**config.mk**
```make
export PLATFORM = asap7
export DESIGN_NAME = finn_rtl_krnl_example_stream_scheduler
export DESIGN_NICKNAME = d
export VERILOG_FILES = /design/src/rtl/finn_rtl_krnl_example_pkg.sv /design/src/rtl/finn_rtl_krnl_example_rr_arbiter.sv /design/src/rtl/finn_rtl_krnl_example_stream_scheduler.sv
export SDC_FILE = /design/constraint.sdc
export NUM_CORES = 1
export LEC_CHECK = 0
export BUFFER_PORTS_ARGS = -buffer_cell BUFx2_ASAP7_75t_R
export CAP_MARGIN = 15
export CORE_AREA = 1.5 1.5 23.7 23.9
export CORNER = WC
export DETAILED_ROUTE_END_ITERATION = 16
export DIE_AREA = 0 0 25.2 25.4
export SYNTH_ARGS = -nofsm -noshare
export SYNTH_HDL_FRONTEND = slang
export SYNTH_SLANG_ARGS = --single-unit
```
**constraint.sdc**
```tcl
# times in ps, capacitances in fF
create_clock -name aclk -period 875 [get_ports aclk]
set_input_delay 87.5 -clock aclk [delete_from_list [all_inputs] [get_ports aclk]]
set_output_delay 87.5 -clock aclk [all_outputs]
set_load 5 [all_outputs]
```
**src/rtl/finn_rtl_krnl_example_pkg.sv**
```systemverilog
// Shared types and helpers for the example stream-scheduler kernel.
//   state_t   : scheduler FSM states
//   idx_width : bit width needed to index n items (at least 1 bit)
package finn_rtl_krnl_example_pkg;

  typedef enum logic [2:0] {
    ST_IDLE,
    ST_START,
    ST_ARB,
    ST_XFER,
    ST_DONE
  } state_t;

  function automatic int idx_width(input int n);
    return (n > 1) ? $clog2(n) : 1;
  endfunction

endpackage

```
**src/rtl/finn_rtl_krnl_example_rr_arbiter.sv**
```systemverilog
// Rotate-priority encoder used by the stream scheduler.
// Ports:
//   req         in  C_N   requesting streams
//   last_grant  in  IW    index granted most recently; search starts just after it
//   grant_valid out 1     at least one request present
//   grant       out IW    first requester after last_grant, wrapping C_N-1 -> 0
// Purely combinational; the caller registers the result.
module finn_rtl_krnl_example_rr_arbiter
  import finn_rtl_krnl_example_pkg::*;
#(
  parameter int C_N = 4,
  parameter int IW  = idx_width(C_N)
) (
  input  logic [C_N-1:0] req,
  input  logic [IW-1:0]  last_grant,
  output logic           grant_valid,
  output logic [IW-1:0]  grant
);

  logic [IW-1:0] idx;

  // Walk offsets 1..C_N from last_grant; offset C_N revisits last_grant itself,
  // so a lone requester that was also the previous winner is still granted.
  always_comb begin
    grant_valid = 1'b0;
    grant       = '0;
    idx         = '0;
    for (int k = 1; k <= C_N; k++) begin
      idx = IW'((int'(last_grant) + k) % C_N);
      if (!grant_valid && req[idx]) begin
        grant_valid = 1'b1;
        grant       = idx;
      end
    end
  end

endmodule

```
**src/rtl/finn_rtl_krnl_example_stream_scheduler.sv**
```systemverilog
// Kernel-level scheduler: runs C_NUM_ROUNDS generator rounds per ap_start and
// merges the generator AXI4-Stream outputs onto one master stream, one whole
// packet per grant, round-robin, each stream exactly once per round.
// Ports:
//   aclk, areset_n         clock / asynchronous active-low reset
//   ap_start/ap_idle/ap_done kernel handshake (ap_done is a 1-cycle pulse)
//   gen_start              1-cycle start pulse to every generator
//   s_axis_*               C_NUM_STREAMS packed slave streams, stream i at slice i
//   m_axis_*               merged master stream (combinational mux, no added latency)
module finn_rtl_krnl_example_stream_scheduler
  import finn_rtl_krnl_example_pkg::*;
#(
  parameter int C_NUM_STREAMS        = 4,
  parameter int C_M_AXIS_TDATA_WIDTH = 128,
  parameter int C_NUM_ROUNDS         = 2
) (
  input  logic                                                aclk,
  input  logic                                                areset_n,
  input  logic                                                ap_start,
  output logic                                                ap_idle,
  output logic                                                ap_done,
  output logic                                                gen_start,
  input  logic [C_NUM_STREAMS-1:0]                            s_axis_tvalid,
  output logic [C_NUM_STREAMS-1:0]                            s_axis_tready,
  input  logic [C_NUM_STREAMS*C_M_AXIS_TDATA_WIDTH-1:0]       s_axis_tdata,
  input  logic [C_NUM_STREAMS*(C_M_AXIS_TDATA_WIDTH/8)-1:0]   s_axis_tkeep,
  input  logic [C_NUM_STREAMS-1:0]                            s_axis_tlast,
  output logic                                                m_axis_tvalid,
  input  logic                                                m_axis_tready,
  output logic [C_M_AXIS_TDATA_WIDTH-1:0]                     m_axis_tdata,
  output logic [C_M_AXIS_TDATA_WIDTH/8-1:0]                   m_axis_tkeep,
  output logic                                                m_axis_tlast
);

  localparam int N  = C_NUM_STREAMS;
  localparam int W  = C_M_AXIS_TDATA_WIDTH;
  localparam int KW = W / 8;
  localparam int GW = idx_width(N);
  localparam int RW = $clog2(C_NUM_ROUNDS + 1);

  state_t        state_q, state_d;
  logic [N-1:0]  served_q, served_d;
  logic [RW-1:0] round_q, round_d;
  logic [GW-1:0] grant_q, grant_d;
  logic [GW-1:0] last_grant_q, last_grant_d;

  logic          arb_valid;
  logic [GW-1:0] arb_grant;
  logic [N-1:0]  grant_oh;
  logic [N-1:0]  served_now;
  logic          pkt_end;

  // Streams already served this round are masked out of arbitration even if
  // their generator is already offering the next round's packet.
  finn_rtl_krnl_example_rr_arbiter #(
    .C_N (N),
    .IW  (GW)
  ) u_arb (
    .req         (~served_q & s_axis_tvalid),
    .last_grant  (last_grant_q),
    .grant_valid (arb_valid),
    .grant       (arb_grant)
  );

  // Data path: the granted stream is wired straight through while in XFER,
  // everything is held at zero otherwise.
  always_comb begin
    m_axis_tvalid = 1'b0;
    m_axis_tdata  = '0;
    m_axis_tkeep  = '0;
    m_axis_tlast  = 1'b0;
    s_axis_tready = '0;
    grant_oh      = '0;
    grant_oh[grant_q] = 1'b1;
    if (state_q == ST_XFER) begin
      for (int i = 0; i < N; i++) begin
        if (grant_q == GW'(i)) begin
          m_axis_tvalid    = s_axis_tvalid[i];
          m_axis_tdata     = s_axis_tdata[i*W +: W];
          m_axis_tkeep     = s_axis_tkeep[i*KW +: KW];
          m_axis_tlast     = s_axis_tlast[i];
          s_axis_tready[i] = m_axis_tready;
        end
      end
    end
  end

  assign pkt_end    = m_axis_tvalid & m_axis_tready & m_axis_tlast;
  assign served_now = served_q | grant_oh;

  // Next-state and control outputs.
  always_comb begin
    state_d      = state_q;
    served_d     = served_q;
    round_d      = round_q;
    grant_d      = grant_q;
    last_grant_d = last_grant_q;
    ap_idle      = 1'b0;
    ap_done      = 1'b0;
    gen_start    = 1'b0;
    unique case (state_q)
      ST_IDLE: begin
        ap_idle = 1'b1;
        if (ap_start) begin
          state_d  = ST_START;
          round_d  = '0;
          served_d = '0;
        end
      end
      ST_START: begin
        gen_start = 1'b1;
        state_d   = ST_ARB;
      end
      ST_ARB: begin
        if (arb_valid) begin
          grant_d      = arb_grant;
          last_grant_d = arb_grant;
          state_d      = ST_XFER;
        end
      end
      ST_XFER: begin
        // The grant stays locked until the packet's tlast beat is accepted.
        if (pkt_end) begin
          served_d = served_now;
          if (&served_now) begin
            if (round_q == RW'(C_NUM_ROUNDS - 1)) begin
              state_d = ST_DONE;
            end else begin
              round_d  = round_q + 1'b1;
              served_d = '0;
              state_d  = ST_START;
            end
          end else begin
            state_d = ST_ARB;
          end
        end
      end
      ST_DONE: begin
        ap_done = 1'b1;
        state_d = ST_IDLE;
      end
      default: state_d = ST_IDLE;
    endcase
  end

  always_ff @(posedge aclk or negedge areset_n) begin
    if (!areset_n) begin
      state_q      <= ST_IDLE;
      served_q     <= '0;
      round_q      <= '0;
      grant_q      <= '0;
      last_grant_q <= GW'(N - 1);
    end else begin
      state_q      <= state_d;
      served_q     <= served_d;
      round_q      <= round_d;
      grant_q      <= grant_d;
      last_grant_q <= last_grant_d;
    end
  end

endmodule

```
; ---- Word level (Yosys, flattened, before mapping)
; Cells that the tools add are included.
[classes]
addsub = 5
order_cmp = 6
eq_ne = 13
n_mux = 62
n_bitwise = 5
n_reduce_logical = 15
[ops]
columns = operator, n
row1 = $mux 128, 5
row2 = $mux 16, 5
row3 = $mux 1, 26
row4 = $mux 4, 5
row5 = $mux 2, 8
row6 = $lt 2x3->1 const B, 5
row7 = $mux 3, 5
row8 = $pmux 3 s4, 1
row9 = $bmux 1 s2, 4
row10 = $ne 2x2->1 const B, 4
row11 = $pmux 4 s2, 1
row12 = $add 2x1->2 const B, 3
row13 = $eq 3x2->1 const B, 2
row14 = $reduce_and 3->1, 2
row15 = $reduce_and 5->1, 1
row16 = $add 2x2->2 const B, 2
row17 = $and 4x4->4, 1
row18 = $eq 2x1->1 const B, 2
row19 = $eq 2x2->1 const B, 2
row20 = $logic_and 1x1->1, 4
row21 = $not 4->4, 1
row22 = $or 4x4->4, 1
row23 = $pmux 2 s2, 1
row24 = $reduce_and 4->1, 1
row25 = 11 further kinds, 14
[totals]
regBits = 13
inputBits = 588
output_inout_bits = 153
wordCells = 111

; ---- Longest topological paths before layout
; Gate-level depths: netlist of run 1.
[logic_depth]
word_depth = 16
mapped_depth = 8
ltp_nobuf = 6

; ---- Hierarchy
; From an unflattened synthesis of run 1, not the netlist that was laid out.
[hier_totals]
hier_cells = 1234
area_unflattened_um2 = 113.243
[modules_own_cells]
columns = mod, n_inst, cells_per_inst, area_each_um2, seq_area_each_um2
row1 = finn_rtl_krnl_example_stream_scheduler, 1, 1218, 111.902, 4.928
row2 = finn_rtl_krnl_example_rr_arbiter, 1, 16, 1.341, 0.000

; ---- Least setup slack after synthesis of run 1
; Ideal clock, no wire load.
[synth_path]
path_type = flip-flop to output port
start = register grant_q[0]
end = output m_axis_tdata[0]
t_arrival_ps = 404.9
t_required_ps = 787.5
path_slack_ps = 382.6
path_stages_with_launch = 8
n_path_buf = 4
cell_sequence = DFFASRHQNx1 -> BUFx3 -> BUFx2 -> BUFx2 -> AND2x2 -> AO21x1 -> OA211x2 -> BUFx2
[synth_via]
elab_chain_cells = 6
word_cells_on_any_way = 9
cone_classes = eq/ne: 3 / mux: 5 / reduce/logical: 1
[synth_rtl]
columns = element, line
row1 = from (decl), finn_rtl_krnl_example_stream_scheduler.sv:44  ; logic [GW-1:0] grant_q, grant_d;
row2 = from (signal assigned), finn_rtl_krnl_example_stream_scheduler.sv:157  ; grant_q <= grant_d;
row3 = $logic_not 2->1, finn_rtl_krnl_example_stream_scheduler.sv:77  ; if (grant_q == GW'(i)) begin
row4 = $mux 128 (3 in series), finn_rtl_krnl_example_stream_scheduler.sv:77
row5 = $mux 128 (*), finn_rtl_krnl_example_stream_scheduler.sv:77
row6 = $mux 128 (*), finn_rtl_krnl_example_stream_scheduler.sv:75  ; if (state_q == ST_XFER) begin
row7 = to (decl), finn_rtl_krnl_example_stream_scheduler.sv:30  ; output logic [C_M_AXIS_TDATA_WIDTH-1:0] m_axis_tdata,
; Every way passes the cells marked *; elsewhere a longest branch is shown, timed or not.

; ---- Final worst setup path of run 1
[layout_path]
start = register grant_q[0]
end = output m_axis_tkeep[7]
[layout_via]
elab_chain_cells = 6
word_cells_on_any_way = 9
cone_classes = eq/ne: 3 / mux: 5 / reduce/logical: 1
[layout_rtl]
columns = element, line
row1 = $logic_not 2->1, finn_rtl_krnl_example_stream_scheduler.sv:77
row2 = $mux 16 (3 in series), finn_rtl_krnl_example_stream_scheduler.sv:77
row3 = $mux 16 (*), finn_rtl_krnl_example_stream_scheduler.sv:77
row4 = $mux 16 (*), finn_rtl_krnl_example_stream_scheduler.sv:75
row5 = to (decl), finn_rtl_krnl_example_stream_scheduler.sv:31  ; output logic [C_M_AXIS_TDATA_WIDTH/8-1:0] m_axis_tkeep,
; Marks and branches as above.

==> impl_metrics.csv, run 1 <==
group,metric,value,unit
status,status,"finished clean",
timing,setup_ws,183,ps
worst_setup_path,worstSetupEndpointType,"output port",
routing,dr.pass1.iters,4,
routing,ant_nets,0,
clock_tree,clock_path_buffers,2,
power_and_ir_drop,pwr-share-comb,95.5,%
timing,slew_violations,0,
global_routing,grt_pass1_wl,7520,um
timing,fin_skew,1.77,ps
timing,final_hold_viol_count,0,
clock_tree,postCtsSetupRepairBufs,0,
clock_tree,worstSkewPairLatency,61,ps
worst_setup_path,startpoint_type,"register",
timing,fin_crit,692,ps
logic_synthesis,synthDistinctLibCells,29,
power_and_ir_drop,power_frac_clock,1.4,%
placement,hpwl,4480,um
power_and_ir_drop,power_density,6650,nW/um^2
timing,worst_pin_slew,271,ps
logic_synthesis,yosysSeqAreaShare,4.32,%
power_and_ir_drop,ir_drop,2090,uV
routing,drc,0,
power_and_ir_drop,p_switching,0.537,mW
timing,tns,0,ps
clock_tree,hold_buffers,0,
logic_synthesis,netlist_area,114,um^2
routing,vias,13511,
finish,nets,2352,
worst_setup_path,crit_chain,"BUFx6f, BUFx3, AND2x2, AO21x1, OR2x2, OA211x2, BUFx2",
global_routing,grtUsageTotal,9.29,%
global_routing,grt_pass1_vias,12649,
floorplan,pin_count,741,
floorplan,die_h,25.4,um
clock_tree,htree_levels,1,
finish,fillers,2479,
clock_tree,cts_tree,"built",
worst_setup_path,cp_max_fo,52,
worst_setup_path,slowest_delay,119,ps
floorplan,initial_core_util,23.3,%
worst_setup_path,slowest_stage,"DFFASRHQNx1",
finish,area_delta_synth_final,37.7,%
power_and_ir_drop,power_leakage,1900,nW
logic_synthesis,synth_cells,1249,
job,cap_violations,0,
global_routing,grt_overflow,0,
logic_synthesis,syn_avg_cell_area,0.0914,um^2
worst_setup_path,arrival,605,ps
worst_setup_path,required,788,ps
floorplan,core-area,490,um^2
power_and_ir_drop,sw_frac_of_total,51.4,%
logic_synthesis,synth_seq_cells,13,
floorplan,std_cell_rows,82,
timing,period_share,79.1,%
power_and_ir_drop,intPower,0.505,mW
clock_tree,cts-root-buf,"BUFx8",
power_and_ir_drop,seqPwrFrac,3.1,%
placement,portBuffers,740,
finish,drive_gt1_share,77.8,%
global_routing,grt_max_degree,83,
timing,max_clock_freq,1.44,GHz
routing,wire_per_inst,2.77,um
clock_tree,cts_buffers,3,
clock_tree,path_clk_slew,18,ps
routing,initialDrtViolationCount,297,
clock_tree,cts_sinks,13,
finish,antenna_cells,0,
worst_setup_path,crit_type,"register to output port",
placement,place_ws,253,ps
hold_path,hold_class,"input port to asynchronous set/reset pin",
floorplan,fp.dieW,25.2,um
routing,wl,5330,um
timing,setup_viol,0,
floorplan,die_area,640,um^2
logic_synthesis,yosysWarnings,1,
timing,rsz0062_at_grt,"no",
routing,vias_per_cell,7.01,
clock_tree,post_cts_resized,0,
timing,max_slew_margin,15.4,%
placement,place.gp.congestion,0.624,
timing,hold-worst-slack,35.3,ps
cells by family after synthesis:
family / count (synthesis) / share of synthesized area, %
flops: 13 / 4.32
simple gates: 489 / 37.8
compound gates: 468 / 40.4
other cells: 1 / 0.0383
buf+inv: 278 / 17.5
final timing paths:
kind / start / end / slack, ps / cells after the start
worst max register to register: grant_q[1] / served_q[1] / 307 / 6
min in group aclk: round_q[1] / round_q[1] / 79 / 1
worst max-delay path: grant_q[0] / m_axis_tkeep[7] / 183 / 7
max in group asynchronous: areset_n / last_grant_q[1] / 784 / 1
worst min-delay path: areset_n / served_q[3] / 35 / 1
worst min register to register: round_q[1] / round_q[1] / 79 / 1
power by group through the flow:
stage	clock, mW	sequential, mW	combinational, mW
3_5_place_dp	0	0.0323	1.00
3_3_place_gp	0	0.0319	0.998
5_1_grt	0.0154	0.0328	1.04
4_1_cts	0.0147	0.0320	1.00
6_report	0.0147	0.0321	0.997
2_1_floorplan	0	0.0268	0.902
state kept, by name, indices dropped and copies added, names as in the netlist:
signal        count
served_q          4
round_q           2
last_grant_q      2
state_q           3
grant_q           2
cell usage in the layout, fill, tap and decap left out, drive strengths merged:
cell type	instances
OA21	6
BUF	764
NAND3	1
NOR3	1
TIEHI	13
NAND2	8
AND2	301
AND5	1
NOR2	5
AO211	1
AND3	14
OR4	3
OR2	144
OA211	148
OAI21	5
AO22	2
AOI211	1
OR3	4
AOI21	4
INV	16
AO21	298
OA22	1
AND4	5
DFFASRHQN	13
OR5	2
OA33	2
layer usage:
metal  part of all wire (%)  wire length, um  up-vias  GRT usage (%)
M7                        0                0        -              0
M6                        0                0        0              0
M5                       13              704        6           6.42
M4                       18              972      505           7.09
M3                       38             2020     1394           15.5
M2                       31             1640     6452           17.4
M1                        -                -     5154              -
synth_stat cells:
cell type    number  area, um^2
OA211x2         148        17.3
OAI21x1           5       0.583
AND4x1            5       0.510
INVx1            14       0.612
OR4x1             3       0.306
AND5x1            1       0.117
BUFx3             6       0.525
TIEHIx1           1      0.0437
OA21x2            6       0.612
AOI211x1          1       0.175
AO21x2            1       0.102
NAND3x1           1       0.160
BUFx2           256        18.7
NOR3x1            1       0.160
AO21x1          297        26.0
AOI21x1           4       0.467
NAND2x1           8       0.700
OR5x1             2       0.233
NOR2x1            5       0.437
AND2x2          301        26.3
OA33x2            2       0.292
INVx2             2       0.117
AND3x1           14        1.22
OA22x2            1       0.146
DFFASRHQNx1      13        4.93
OR2x2           144        12.6
AO22x1            2       0.262
OR3x1             4       0.350
AO211x2           1       0.233
cell type report:
cell class,count,area (um^2),area share (%)
multi-input cells,957,89.2,56.8
repair buffers,760,56.2,35.7
clock buffers,4,0.598,0.380
flip-flops and latches,13,4.93,3.14
well taps,164,4.78,3.04
inverters,16,0.831,0.529
tie cells,13,0.569,0.362
metrics by stage:
| step | cell area [um^2] | instances | util [%] | total power, mW |
|---|---|---|---|---|
| floorplan | 115 | 1261 | - | 0.929 |
| global placement | 157 | 1923 | 31.9 | 1.03 |
| detailed placement | 157 | 1923 | 31.9 | 1.03 |
| CTS | 157 | 1927 | 32.1 | 1.05 |
| global route | 157 | 1927 | 32.1 | 1.09 |
| finish | 157 | 1927 | 32.1 | 1.04 |
worst max-delay path, delay by kind of cell (launching register included):
kind | cells | cell delay [ps]
compound gates | 2 | 93
simple gates | 2 | 100
buf+inv | 3 | 202
flops | 1 | 119
Power figures use the tool's default switching activity.
==> run 2, diff against run 1 <==
ABC_AREA = 1   (was default)
CORE_AREA = 1.5 1.5 23.8 24   (was 1.5 1.5 23.7 23.9)
DIE_AREA = 0 0 25.3 25.5   (was 0 0 25.2 25.4)
clock period = 635 ps   (was 875 ps; I/O delays follow)
==> run 2 against run 1 <==
Effect of this change: synthesized area fell by 30%; sequential share of layout area rose by 0.51 points; clock skew rose by 0.66 ps; critical endpoint is now m_axis_tdata[124]; first-iteration DRC count fell by 51%; largest cell class unchanged; critical path type unchanged; final area fell by 14%; sequential cell count did not move.
==> impl_metrics.csv, run 2 <==
group,metric,value,unit
status,status,"finished clean",
global_routing,grt_pass1_wl,7430,um
global_routing,grt_pass1_vias,10761,
logic_synthesis,yosysWarnings,1,
placement,hpwl,4890,um
worst_setup_path,required,572,ps
worst_setup_path,worstSetupEndpointType,"output port",
worst_setup_path,arrival,549,ps
finish,drive_gt1_share,68.9,%
worst_setup_path,rr_endpoint,"round_q[0]",
finish,area_delta_synth_final,70.1,%
finish,top_regs,"served_q x4, state_q x3",
floorplan,die_h,25.5,um
job,cap_violations,0,
logic_synthesis,synth_seq_cells,13,
timing,max_slew_margin,29.8,%
logic_synthesis,async_flop_share,100,%
floorplan,pin_count,741,
timing,max_clock_freq,1.63,GHz
logic_synthesis,synth_top_area_share,47.6,%
routing,wire_per_inst,3.63,um
clock_tree,path_clk_slew,20,ps
clock_tree,postCtsSetupRepairBufs,0,
power_and_ir_drop,power_leakage,1930,nW
clock_tree,cts_sinks,13,
routing,vias_per_cell,7.54,
power_and_ir_drop,ir_drop,530,uV
global_routing,grt_max_degree,73,
finish,regMostFlops,"served_q",
routing,ant_nets,0,
floorplan,initial_core_util,16.1,%
clock_tree,clock_path_buffers,2,
routing,drc,0,
routing,wl,5590,um
finish,antenna_cells,0,
timing,worst_pin_slew,225,ps
clock_tree,worstSkewPairLatency,62,ps
timing,period_share,96.5,%
clock_tree,post_cts_resized,0,
floorplan,die_area,645,um^2
logic_synthesis,synth-main-ff-cell,"DFFASRHQNx1",
logic_synthesis,synthDistinctLibCells,33,
finish,largest_reg_flops,4,
timing,tns,0,ps
hold_path,hold_class,"input port to asynchronous set/reset pin",
logic_synthesis,synth_area_leaders,"AO22x1, OA21x2, BUFx2",
floorplan,fp.dieW,25.3,um
logic_synthesis,netlist_area,79.5,um^2
routing,initialDrtViolationCount,145,
timing,slew_violations,0,
global_routing,grt_overflow,0,
worst_setup_path,startpoint_type,"register",
timing,rsz0062_at_grt,"no",
clock_tree,hold_buffers,0,
timing,final_hold_viol_count,0,
finish,final_common_cell,"BUFx2",
finish,stdcell_area,135,um^2
clock_tree,cts_tree,"built",
placement,place_area,135,um^2
logic_synthesis,synth_cells,682,
logic_synthesis,synth_top_cell_by_area,"AO22x1",
placement,portBuffers,740,
clock_tree,htree_levels,1,
timing,setup_viol,0,
worst_setup_path,crit_type,"register to output port",
routing,dr.pass1.iters,4,
worst_setup_path,worst-r2r-cell-count,10,
global_routing,grtUsageTotal,9.61,%
timing,fin_crit,613,ps
floorplan,core-area,493,um^2
worst_setup_path,r2r-start,"grant_q[1]",
power_and_ir_drop,power_density,702,nW/um^2
placement,place.gp.congestion,0.650,
finish,final_cell_mix,"BUFx2, AO22x1, OA21x2, OAI21x1, INVx1",
logic_synthesis,syn_avg_cell_area,0.117,um^2
clock_tree,cts-root-buf,"BUFx8",
routing,vias,11605,
worst_setup_path,cp_max_fo,46,
logic_synthesis,yosysSeqAreaShare,6.20,%
clock_tree,cts_buffers,3,
worst_setup_path,regToRegSetupSlack,95,ps
logic_synthesis,synth_common_cells,"AO22x1, OA21x2, BUFx2, OAI21x1, INVx1",
timing,fin_skew,2.43,ps
floorplan,std_cell_rows,82,
finish,nets,1965,
logic_synthesis,synth.most_common_cell,"AO22x1",
==> run 2: area by class of cell <==
class                      instances  area [um^2]
multi-input combinational        551         65.9
sequential                        13         4.93
tap                              164         4.78
tie                               13        0.569
fill                            2270          357
timing repair buffer             764         56.6
inverter                          31         1.74
clock buffer                       4        0.598
==> run 2: power breakdown <==
part | switching, mW | internal, mW
combinational | 0.0163 | 0.0432
sequential | 0 | 0.0126
clock | 0.00710 | 0.0137
==> run 2: worst max-delay path by stage <==
stage,from,to,slack [ps]
final,grant_q[1],m_axis_tdata[124],22
after global routing,grant_q[1],m_axis_tdata[124],9
after CTS,grant_q[1],m_axis_tkeep[5],28
after detailed placement,grant_q[1],round_q[1],96
after global placement,grant_q[1],round_q[1],98
after floorplan,grant_q[1],m_axis_tdata[100],172
==> run 2: stage by stage <==
stage	utilization, %	setup WS (ps)	std cells	hold WS (ps)	power, mW
6_report	27.4	22.1	1540	8.76	0.0948
4_1_cts	27.4	27.7	1540	12.0	0.0952
2_1_floorplan	-	172	694	20.7	0.0239
3_3_place_gp	27.3	98.3	1536	81.7	0.0736
5_1_grt	27.4	8.61	1540	12.8	0.0986
3_5_place_dp	27.3	95.9	1536	82.9	0.0739
==> run 2: layer usage <==
layer  GRT usage [%]  up-vias  wire length [um]
M7                 0        -                 0
M6                 0        0                 0
M5              5.88        2               659
M4              7.21      508              1000
M3              15.6     1357              2050
M2              19.4     5650              1880
M1                 -     4088                 -
==> run 2: worst max-delay path, cell delays in order, from the launching register on <==
cell and delay (ps):
DFFASRHQNx1 78, BUFx2 77, INVx11 27, NAND2x2 31, INVx4 44, BUFx6f 58, AO22x1 57, OA21x2 41
BUFx2 45
==> run 2: cell families (layout without fill, tap and decap cells) <==
group	count (synthesis)	after routing	share of synthesized area (%)
buf+inv	117	799	10.8
flops	13	13	6.20
other cells	1	13	0.0550
xor+xnor	1	1	0.202
simple gates	71	71	9.85
compound gates	479	479	72.9
